$ cat src/rtl/lif_block_n.sv
// Leaky integrate-and-fire neuron over N_IN masked W-bit channels, with step enable and refractory period.
// Latency: sampled inputs reach potential/spike on the following update edge; no backpressure, one step per en.
module lif_block_n #(
    parameter int N_IN       = 4,
    parameter int W          = 4,
    parameter int ACC_W      = 8,
    parameter int LEAK_SHIFT = 2,
    parameter int THRESHOLD  = 40,
    parameter int REFRAC     = 2
) (
    input  logic                clk,
    input  logic                reset,
    input  logic                en,
    input  logic [N_IN*W-1:0]   in_flat,
    input  logic [N_IN-1:0]     in_mask,
    output logic [W-1:0]        out,
    output logic                spike,
    output logic [ACC_W-1:0]    potential,
    output logic                refractory
);

    localparam int SUM_W = W + $clog2(N_IN);

    typedef enum logic {INTEGRATE, REFRACTORY} state_t;

    logic [W-1:0]     buf_in [N_IN];
    logic             en_d;
    logic [ACC_W-1:0] v, v_nxt;
    state_t           state, state_nxt;
    logic [3:0]       cnt, cnt_nxt;
    logic             spike_nxt;
    logic [SUM_W-1:0] sum;
    logic [ACC_W-1:0] leaked;
    logic [ACC_W:0]   acc;
    logic [ACC_W-1:0] nxt_sat;

    // Stage 0: masking is applied here, so a mask change only matters on the next sampling cycle.
    always_ff @(posedge clk) begin
        if (reset) begin
            for (int i = 0; i < N_IN; i++) buf_in[i] <= '0;
            en_d <= 1'b0;
        end else begin
            en_d <= en;
            if (en) begin
                for (int i = 0; i < N_IN; i++)
                    buf_in[i] <= in_mask[i] ? in_flat[i*W +: W] : '0;
            end
        end
    end

    always_comb begin
        sum = '0;
        for (int i = 0; i < N_IN; i++) sum = sum + SUM_W'(buf_in[i]);
    end

    always_comb begin
        leaked  = v - (v >> LEAK_SHIFT);
        acc     = {1'b0, leaked} + (ACC_W+1)'(sum);
        nxt_sat = acc[ACC_W] ? '1 : acc[ACC_W-1:0];
    end

    always_comb begin
        v_nxt     = v;
        state_nxt = state;
        cnt_nxt   = cnt;
        spike_nxt = 1'b0;
        if (en_d) begin
            case (state)
                INTEGRATE: begin
                    if (nxt_sat >= ACC_W'(THRESHOLD)) begin
                        v_nxt     = '0;
                        spike_nxt = 1'b1;
                        cnt_nxt   = 4'(REFRAC);
                        state_nxt = (REFRAC != 0) ? REFRACTORY : INTEGRATE;
                    end else begin
                        v_nxt = nxt_sat;
                    end
                end
                REFRACTORY: begin
                    // Input is discarded while refractory; cnt counts the skipped steps.
                    v_nxt   = '0;
                    cnt_nxt = cnt - 4'd1;
                    if (cnt == 4'd1) state_nxt = INTEGRATE;
                end
                default: state_nxt = INTEGRATE;
            endcase
        end
    end

    always_ff @(posedge clk) begin
        if (reset) begin
            state <= INTEGRATE;
            v     <= '0;
            cnt   <= '0;
            spike <= 1'b0;
        end else begin
            state <= state_nxt;
            v     <= v_nxt;
            cnt   <= cnt_nxt;
            spike <= spike_nxt;
        end
    end

    assign out        = {W{spike}};
    assign potential  = v;
    assign refractory = (state == REFRACTORY);

endmodule
$ cat config.mk
export PLATFORM = ihp-sg13g2
export DESIGN_NAME = lif_block_n
export DESIGN_NICKNAME = d
export VERILOG_FILES = /design/src/rtl/lif_block_n.sv
export SDC_FILE = /design/constraint.sdc
export NUM_CORES = 1
export LEC_CHECK = 0
export BUFFER_PORTS_ARGS = -buffer_cell sg13g2_buf_2
export CORE_MARGIN = 20
export CORE_UTILIZATION = 35
export CTS_BUF_LIST = sg13g2_buf_8 sg13g2_buf_16
export CTS_CLUSTER_DIAMETER = 60
export CTS_CLUSTER_SIZE = 4
export DETAILED_ROUTE_END_ITERATION = 16
export SLEW_MARGIN = 20
export SYNTH_ARGS = -nofsm -noshare
export SYNTH_HDL_FRONTEND = slang
export SYNTH_SLANG_ARGS = --single-unit
$ cat constraint.sdc
create_clock -name clk -period 3.7 [get_ports clk]
set_input_delay 0.37 -clock clk [delete_from_list [all_inputs] [get_ports clk]]
set_output_delay 0.37 -clock clk [all_outputs]
set_load 0.05 [all_outputs]
**Word level (Yosys, flattened, before mapping)**

Memories as Yosys holds them, arrays and structs flattened.
Cells that the tools add are included.

- Flip-flop bits (word level): 15
- Logic and storage cells: 44
- Bits in latches: 0
- Memory bits (read-only): 0
- Memories kept: 1
- Input bits: 23
- RAM bits: 16

Memories:

| name | depth | width | read ports | clocked after memory_dff | wr ports | RTL line | source |
|---|---|---|---|---|---|---|---|
| buf_in | 4 | 4 | 4 | 0 | 4 | 26 | `logic [W-1:0] buf_in [N_IN];` |

- Bitwise gates (word level): 6
- $mul: 0
- Muxes and demuxes: 21
- Equality and inequality tests: 2
- Magnitude comparators: 1
- Div/mod/pow operators: 0
- Reductions and logical operators: 2
- $add $sub $neg: 6
- Shifts and indexed selects: 0

Operators by type and width:

| cell | number |
|---|---|
| $mux W4 | 9 |
| $mux W8 | 2 |
| $pmux W8 S2 | 1 |
| $add A8 B6 Y9 | 1 |
| $ge A8 B6 Y1 const B | 1 |
| $pmux W4 S2 | 1 |
| $sub A8 B6 Y8 | 1 |
| $mux W1 | 7 |
| $add A5 B4 Y6 | 1 |
| $add A6 B4 Y6 | 1 |
| $add A4 B4 Y5 | 1 |
| $eq A4 B1 Y1 const B | 1 |
| $or A1 B1 Y1 | 4 |
| $sub A4 B1 Y4 const B | 1 |
| $reduce_or A3 Y1 | 1 |
| $ne A2 B2 Y1 const B | 1 |
| $not A1 Y1 | 2 |
| $pmux W1 S2 | 1 |
| $reduce_and A2 Y1 | 1 |

**Logic depth before layout (Yosys ltp)**

Gate-level depths: netlist of the first run.

- Depth after elaboration: 8
- Mapped depth: 14
- Mapped depth without buffers: 12

**Worst setup path before layout of the first run**

OpenSTA, ideal clock, no wires.

- Path type: register to register
- Start point: register v[2], in the netlist potential[2]
- End point: register spike
- Path slack: 1365 ps
- Stages on the path, launching flop included: 15
- Library setup time: 124 ps
- Arrival time: 2211 ps
- Cells stage by stage: dfrbpq_1 buf_4 xnor2_1 o21ai_1 buf_1 mux2_1 nor4_1 nand4_1 xnor2_1 nand2_1 xor2_1 a221oi_1 nor4_1 or4_1 a21oi_1

- Longest elaborated chain between the ends: 5

Ends and longest elaborated chain:

| what | RTL line | source |
|---|---|---|
| from (decl) | 28 | `logic [ACC_W-1:0] v, v_nxt;` |
| from (signal assigned) | 98 | `v <= v_nxt;` |
| $sub A8 B6 Y8 | 57 | `leaked = v - (v >> LEAK_SHIFT);` |
| $add A8 B6 Y9 | 58 | `acc = {1'b0, leaked} + (ACC_W+1)'(sum);` |
| $mux W8 | 59 | `nxt_sat = acc[ACC_W] ? '1 : acc[ACC_W-1:0];` |
| $ge A8 B6 Y1 | 70 | `if (nxt_sat >= ACC_W'(THRESHOLD)) begin` |
| $mux W1 | 70 |  |
| to (signal assigned) | 100 | `spike <= spike_nxt;` |
| to (decl) | 17 | `output logic spike,` |

No other way between the ends.
A chain may end at the register's enable or synchronous reset.

**Worst setup path in the final report of the first run**

- Start point: register v[3], in the netlist potential[3]
- End point: register spike

Same word-level chain as after synthesis.

==> flow_summary.toml, run 1 <==
[run_status]
outcome = "finished clean"

[clock_tree]
clock-root-buffer = "buf_8"
numClockSinks = 29
htreeDepth = 3
clk_latency_ns = 0.17
cts_tree = "built"
cts_buffers = 9
clk_pin_slew_ns = 0.02
cts_setup_buffers = 0
cts_resized = 0
ctsLongestPathBuffers = 2
ctsHoldBuffers = 0

[critical_path]
max_stage_delay_ns = 0.28
worstPathCellList = "buf_1 > xnor2_1 > xor2_1 > a21oi_1 > nor2_1 > o21ai_1 > buf_1 > nor3_1 > nor4_1 > nand3_1 > a221oi_1 > nor4_1 > or4_1 > a21oi_1"
slowest_stage = "a221oi_1"
path_max_fanout = 7
cp.required_ns = 3.74
cp.arrival_ns = 2.75
critPathKind = "reg -> reg"
critPathCaptureType = "flip-flop"
cp-start-kind = "flip-flop"

[floorplan]
start_util = 0.364
die_x_um = 154
rows = 29
core_um2 = 12400
die_y_um = 154
taps = 0
die_area_um2 = 23600
ios = 37

[detailed_routing]
vias = 2416
wl_metal4_um = 417
postRouteAntennaNets = 0
wl_metal2_um = 4620
routedWlPerCell_um = 21.8
drc = 0
drtIter0Drc = 142
highest_layer = "Metal5"
drtPass1Iterations = 4
routed_wirelength_um = 9010
metal3WireLength_um = 3980
viasPerCell = 5.84

[yosys]
syn_area_um2 = 4520
yosysTopAreaCell = "dfrbpq_1"
yosysSeqAreaShare = 0.315
synth_seq_cells = 29
synth.avg_cell_area_um2 = 13.2
synthCells = 342
synth_area_leaders = "dfrbpq_1 31%, xnor2_1 9.3%, a21oi_1 7.0%"
synthFlopType = "dfrbpq_1"
yosysTopAreaCellShare = 0.315
synthDistinctLibCells = 39
ys_warn_count = 1

[placement]
place_hpwl_um = 7340
port_buffers = 34
place_congestion = 0.549
placed_cells = 402

[finish]
syn2layout_area_growth_pct = 15.5
drive_above_1_share = 0.126
fin_nets = 436
nFillCells = 797
layout_commonest_cell = "a21oi_1"
stdcell_count = 414
diodes = 0
final_cell_mix = "35 x a21oi_1, 34 x buf_2, 30 x nor2_1"

[timing]
drv_fanout = 0
finalSetupViolations = 0
clock_skew_ns = 0.00422
finalCritPeriodShare = 0.733
rsz0062_at_grt = "false"
final_max_slew_viol_count = 0
slew_headroom = 0.842
tns_ns = 0
hold_viol = 0
worst_pin_slew_ns = 0.395
fmax_mhz = 369
fin_crit_ns = 2.71

[global_route]
grt_start_max_net_pins = 9
gr-usage-all-layers = 0.0534
grt.overflow.total = 0
antenna_found_initial = 0
grt_pass1_wl_um = 14400
grt_pass1_vias = 2405

[power_and_ir_drop]
p_leak_uw = 0.469
worst_ir_drop_vdd_mv = 1.81
power_density_nw_per_um2 = 199
fin_total_pwr_uw = 1040

[flow_run]
maxCapViolCount = 0

[min_path]
min_path_type = "reg -> reg"
==> where the power goes <==
group | total (uW) | internal [uW] | switching, uW
clock | 275 | 180 | 94.8
combinational | 306 | 125 | 181
sequential | 457 | 443 | 14.1
total | 1040 | 748 | 290
==> worst paths after layout <==
check               start      to  slack (ns)  depth (start not counted)
max          potential[3]   spike        0.99                         14
min                cnt[3]  cnt[3]        0.31                          2
max reg2reg  potential[3]   spike        0.99                         14
min reg2reg        cnt[3]  cnt[3]        0.31                          2
==> synthesized netlist by cell type (all sizes together), types with 7 or more instances <==
cell    number
a21oi       37
nor2        31
dfrbpq      29
xnor2       29
nand2       28
nand2b      27
nand3       27
buf         22
o21ai       18
nor4        11
nor3        10
a21o         8
inv          8
nor2b        8
xor2         7
==> per-layer routing <==
metal	vias up	track usage
Metal3	69	0.0855
Metal1	1314	-
Metal5	-	0
Metal4	2	0
Metal2	1031	0.134
==> through the flow <==
step | worst slack, ns | hold slack, ns | utilization | area [um^2]
5_1_grt | 0.734 | 0.336 | 0.420 | 5210
6_report | 0.987 | 0.313 | 0.420 | 5210
3_3_place_gp | 1.11 | 0.301 | 0.402 | 4990
3_5_place_dp | 1.03 | 0.308 | 0.402 | 4990
4_1_cts | 1.01 | 0.315 | 0.420 | 5210
2_1_floorplan | 1.36 | 0.293 | - | 4730
==> state kept, by name, indices dropped and copies added (netlist names) <==
| name | cells |
|---|---|
| spike | 1 |
| buf_in | 16 |
| refractory | 1 |
| cnt | 4 |
| en_d | 1 |
| potential | 6 |
==> layout make-up <==
type,count,area (um^2),area share
clock inverters,3,16.3,0.00313
flip-flops and latches,29,1420,0.272
repair buffers,53,446,0.0856
inverters,8,45.4,0.00870
tie cells,31,225,0.0431
clock buffers,9,212,0.0407
multi-input cells,281,2850,0.546
==> critical path, delay by kind of cell, from the launching register on <==
kind            cells  cell delay, ns
simple gates        6            0.95
buf+inv             2            0.36
xor+xnor            2            0.33
flops               1            0.24
compound gates      4            0.72
==> cell families after synthesis <==
| group | share of synthesized area |
|---|---|
| buffers and inverters | 0.0514 |
| other | 0.00321 |
| flip-flops | 0.315 |
| XOR/XNOR | 0.116 |
| multiplexers | 0.0121 |
| AO/OA/AOI/OAI | 0.162 |
| AND/OR/NAND/NOR | 0.341 |
No activity file was read; power rests on OpenSTA's default activity.
==> run 2: changes to the inputs <==
Clock period 3.7 ns to 2.35 ns, I/O delays scaled along.
==> run 2 against run 1 <==
  * Global-route usage hardly changed
  * Flip-flop and latch count did not move
  * Setup slack got worse by 0.92 ns
  * Via count increased by 5.9%
  * Core utilization rose by 3.2 points
  * Final cell count grew 8.5%
  * Highest routed layer is now Metal4
  * Non-clock buffer count rose by 35
  * Power is 70% higher
  * Worst hold slack lost 0.073 ns
==> flow_summary.toml, run 2 (synthesized netlist as in run 1, its figures left out) <==
[min_path]
min_path_type = "in -> reg"

[power_and_ir_drop]
worst_ir_drop_vdd_mv = 2.63
p_leak_uw = 0.442
power_density_nw_per_um2 = 314

[floorplan]
die_x_um = 154
die_area_um2 = 23600
ios = 37
die_y_um = 154
taps = 0
core_um2 = 12400
start_util = 0.364
rows = 29

[clock_tree]
ctsLongestPathBuffers = 2
cts_buffers = 9
numClockSinks = 29
cts_tree = "built"
clock-root-buffer = "buf_8"
htreeDepth = 3
clk_pin_slew_ns = 0.03
clk_latency_ns = 0.17

[critical_path]
critPathKind = "reg -> reg"
cp.required_ns = 2.40
cp-start-kind = "flip-flop"
path_max_fanout = 6
cp.arrival_ns = 2.33
critPathCaptureType = "flip-flop"

[detailed_routing]
routed_wirelength_um = 9490
viasPerCell = 5.70
drtPass1Iterations = 4
drtIter0Drc = 154
postRouteAntennaNets = 0
routedWlPerCell_um = 21.1
vias = 2559
drc = 0

[finish]
multiInputGateArea_um2 = 2960
diodes = 0
nFillCells = 806
layout_commonest_cell = "buf_1"
largest_register_ffs = 16
final_cell_mix = "45 x buf_1, 42 x buf_2, 32 x a21oi_1"
fin_nets = 471
syn2layout_area_growth_pct = 24.3
final-seq-area_um2 = 1430
stdcell_count = 449
regMostFlops = "buf_in"
drive_above_1_share = 0.178

[timing]
fmax_mhz = 438
slew_headroom = 0.872
finalCritPeriodShare = 0.971
hold_viol = 0
final_max_slew_viol_count = 0
worst_pin_slew_ns = 0.320
rsz0062_at_grt = "true"
finalSetupViolations = 0
drv_fanout = 0
clock_skew_ns = 0.00381
whs_ns = 0.241
fin_crit_ns = 2.28

[global_route]
grt_pass1_wl_um = 14500
gr-usage-all-layers = 0.0536
grt_start_max_net_pins = 9
grt.overflow.total = 0
antenna_found_initial = 0
grt_pass1_vias = 2458

[placement]
port_buffers = 34
placed_cells = 417
place_hpwl_um = 7350
place_congestion = 0.545

[run_status]
outcome = "finished clean"

[flow_run]
maxCapViolCount = 0
run 2: cell count changes in the layout (fill, tap and decap cells not counted), sizes merged:
cell  delta
buf     +35
run 2: critical path: stages (launching register included):
cell      delay (ns)
dfrbpq_2        0.22
xnor2_1         0.15
xnor2_1         0.26
nor4_2          0.10
nor4_2          0.17
nand4_1         0.15
xnor2_1         0.14
buf_2           0.12
a22oi_1         0.09
a21o_2          0.17
a21oi_2         0.12
buf_1           0.11
nor2_1          0.06
or4_1           0.19
a21oi_1         0.08
run 2: final timing paths:
check	startpoint	to	slack (ns)	cells after the start
min	in_flat[8]	buf_in[2][0]	0.24	3
min reg2reg	cnt[3]	cnt[3]	0.32	2
max reg2reg	potential[3]	spike	0.07	14
max	potential[3]	spike	0.07	14
run 2: timing repair:
item                                    4_1_cts  5_1_grt
hold buffers                                  0        0
pin swaps                                     3       18
setup buffers                                 2       18
gates resized for setup                       0       28
endpoints found under the setup margin        3       12
run 2: per-stage QoR:
| step | total power [uW] | TNS (ns) | util | instance area (um^2) | setup slack (ns) |
|---|---|---|---|---|---|
| 2_1_floorplan | 1110 | 0 | - | 4730 | 0.0149 |
| 3_3_place_gp | 1210 | 0 | 0.410 | 5090 | 0.0796 |
| 3_5_place_dp | 1220 | 0 | 0.410 | 5090 | 0.00546 |
| 4_1_cts | 1670 | 0 | 0.430 | 5340 | 0.00220 |
| 5_1_grt | 1850 | -0.355 | 0.452 | 5610 | -0.0705 |
| 6_report | 1760 | 0 | 0.452 | 5610 | 0.0691 |
run 2: area by class of cell:
| type | count | area share |
|---|---|---|
| clock buffers | 9 | 0.0378 |
| clock inverters | 3 | 0.00291 |
| inverters | 8 | 0.00808 |
| multi-input cells | 281 | 0.528 |
| flip-flops and latches | 29 | 0.254 |
| tie cells | 31 | 0.0401 |
| repair buffers | 88 | 0.129 |
run 2: power breakdown:
part	internal (uW)	switching [uW]	total [uW]
clock	284	154	438
sequential	700	20.7	721
combinational	271	335	606
total	1260	509	1760
run 2: layer usage:
| layer | routed length [um] | track usage | share of wire |
|---|---|---|---|
| Metal5 | 0 | 0 | 0 |
| Metal4 | 304 | 0 | 0.032 |
| Metal3 | 3970 | 0.0821 | 0.42 |
| Metal2 | 5220 | 0.139 | 0.55 |
==> run 3: changes to the inputs <==
Settings changed: ABC_CLOCK_PERIOD_IN_PS from default to 1900.
Clock period 2.35 ns to 1.9 ns, I/O delays scaled along.
==> run 3 against run 2 <==
  * Sequential power rose by 23%
  * Register-to-register slack got worse by 0.37 ns
  * Clock power rose by 22%
  * Critical path depth rose by 2
  * Power rose by 28%
  * Largest cell class unchanged
  * Wire length rose by 6.9%
  * The flow now finishes with violations (setup timing)
  * Worst hold slack got worse by 0.038 ns
  * Combinational power rose by 39%
  * Setup slack got worse by 0.37 ns
  * Die area did not move
  * Maximum frequency rose by 3.5%
==> flow_summary.toml, run 3 (synthesized netlist as in run 1, its figures left out) <==
[critical_path]
reg2reg_slack_ns = -0.30
slowest_stage = "or4_1"
reg2reg_depth = 16
critPathKind = "reg -> reg"
cp-start-kind = "flip-flop"
path_max_fanout = 6
max_stage_delay_ns = 0.23
critPathCaptureType = "flip-flop"
startpoint = "potential[3]"
worstReg2RegEnd = "spike"
worstPathCellList = "xnor2_1 > buf_1 > xor2_1 > buf_1 > a21oi_2 > nor2_1 > o21ai_1 > buf_2 > or4_1 > and4_1 > a21o_1 > a221oi_1 > buf_2 > nor4_2 > or4_1 > a21oi_1"
crit_buf_inv = 4
cp.required_ns = 1.94
crit_cells = 16
r2r-start = "potential[3]"
crit_end = "spike"
cp.arrival_ns = 2.24
path_delay_family = "simple AND/OR/NAND/NOR gates"

[finish]
largest_register_ffs = 16
drive_above_1_share = 0.186
diodes = 0
fin_util = 0.495
final_cell_mix = "102 x buf_1, 50 x buf_2, 31 x a21oi_1, 29 x xnor2_1, 29 x tiehi"
regMostFlops = "buf_in"
stdcell_area_um2 = 6150
layout_commonest_cell = "buf_1"
multiInputGateArea_um2 = 3000
nFillCells = 768
fin_nets = 537
stdcell_count = 515
syn2layout_area_growth_pct = 36.1
final-seq-area_um2 = 1430

[detailed_routing]
drtIter0Drc = 145
routedWlPerCell_um = 19.7
routed_wirelength_um = 10200
viasPerCell = 5.32
postRouteAntennaNets = 0
drc = 0
vias = 2740
drtPass1Iterations = 4

[clock_tree]
clock-root-buffer = "buf_8"
numClockSinks = 29
cts_buffers = 9
htreeDepth = 3
clk_latency_ns = 0.17
cts_tree = "built"
clk_pin_slew_ns = 0.03
ctsLongestPathBuffers = 2

[global_route]
grt.overflow.total = 0
gr-usage-all-layers = 0.0605
grt_start_max_net_pins = 9
antenna_found_initial = 0
grt_pass1_wl_um = 16700
grt_pass1_vias = 2827

[floorplan]
die_x_um = 154
taps = 0
core_um2 = 12400
die_area_um2 = 23600
rows = 29
die_y_um = 154
ios = 37
start_util = 0.364

[power_and_ir_drop]
p_leak_uw = 0.415
worst_ir_drop_vdd_mv = 6.13
power_density_nw_per_um2 = 369

[min_path]
min_path_type = "in -> reg"
holdPathStages = 3

[timing]
hold_viol = 0
whs_ns = 0.203
final_max_slew_viol_count = 0
slew_headroom = 0.913
finalSetupViolations = 12
clock_skew_ns = 0.00345
fmax_mhz = 454
worst_pin_slew_ns = 0.217
rsz0062_at_grt = "true"
setup_ws_ns = -0.305
finalCritPeriodShare = 1.16
fin_crit_ns = 2.20
drv_fanout = 0

[placement]
place_congestion = 0.539
place_hpwl_um = 8110
post_dp_cell_area_um2 = 5640
port_buffers = 34
dp_worst_setup_slack_ns = -0.398
placed_cells = 485

[run_status]
outcome = "finished, violations left"
violations = "setup timing"

[flow_run]
maxCapViolCount = 0
==> run 3: metrics by stage <==
step / power [uW] / setup TNS, ns
final: 2270 / -3.09
after global routing: 2390 / -5.73
after CTS: 2250 / -2.84
after detailed placement: 1630 / -4.36
after global placement: 1600 / -3.20
after floorplan: 1400 / -2.90
==> run 3: timing repair <==
| item | CTS | global route |
|---|---|---|
| pin swaps | 24 | 21 |
| setup endpoints to repair | 12 | 12 |
| resized for setup | 18 | 7 |
| hold buffers | 0 | 0 |
| setup buffers | 15 | 5 |
==> run 3: cell type report <==
type                       instances  share of cell area
inverter                           8             0.00738
clock inverter                     3             0.00266
multi-input combinational        281               0.487
clock buffer                       9              0.0345
timing repair buffer             154               0.199
tie                               31              0.0366
sequential                        29               0.233
==> run 3: worst min path at each step <==
stage / startpoint / endpoint / slack [ns]
after floorplan: cnt[3] / cnt[3] / 0.29
after global placement: cnt[3] / cnt[3] / 0.32
after detailed placement: cnt[3] / cnt[3] / 0.32
after CTS: in_flat[10] / buf_in[2][2] / 0.19
after global routing: in_flat[9] / buf_in[2][1] / 0.19
final: in_flat[1] / buf_in[0][1] / 0.20
==> run 3: per-layer routing <==
metal / global-route usage / part of all wire / vias up / wire length (um)
Metal5: 0 / 0 / - / 0
Metal2: 0.153 / 0.56 / 1184 / 5660
Metal1: - / - / 1520 / -
Metal3: 0.0954 / 0.43 / 36 / 4320
Metal4: 0 / 0.017 / 0 / 169
==> run 3: tightest hold or removal path, delay by kind of cell <==
family | cells | cell delay (ns)
buf+inv | 1 | 0.06
compound gates | 1 | 0.05
simple gates | 1 | 0.04
==> run 3: report_power, final <==
part           internal (uW)  switching, uW  total [uW]
sequential               866           18.7         885
combinational            396            449         845
clock                    351            185         536
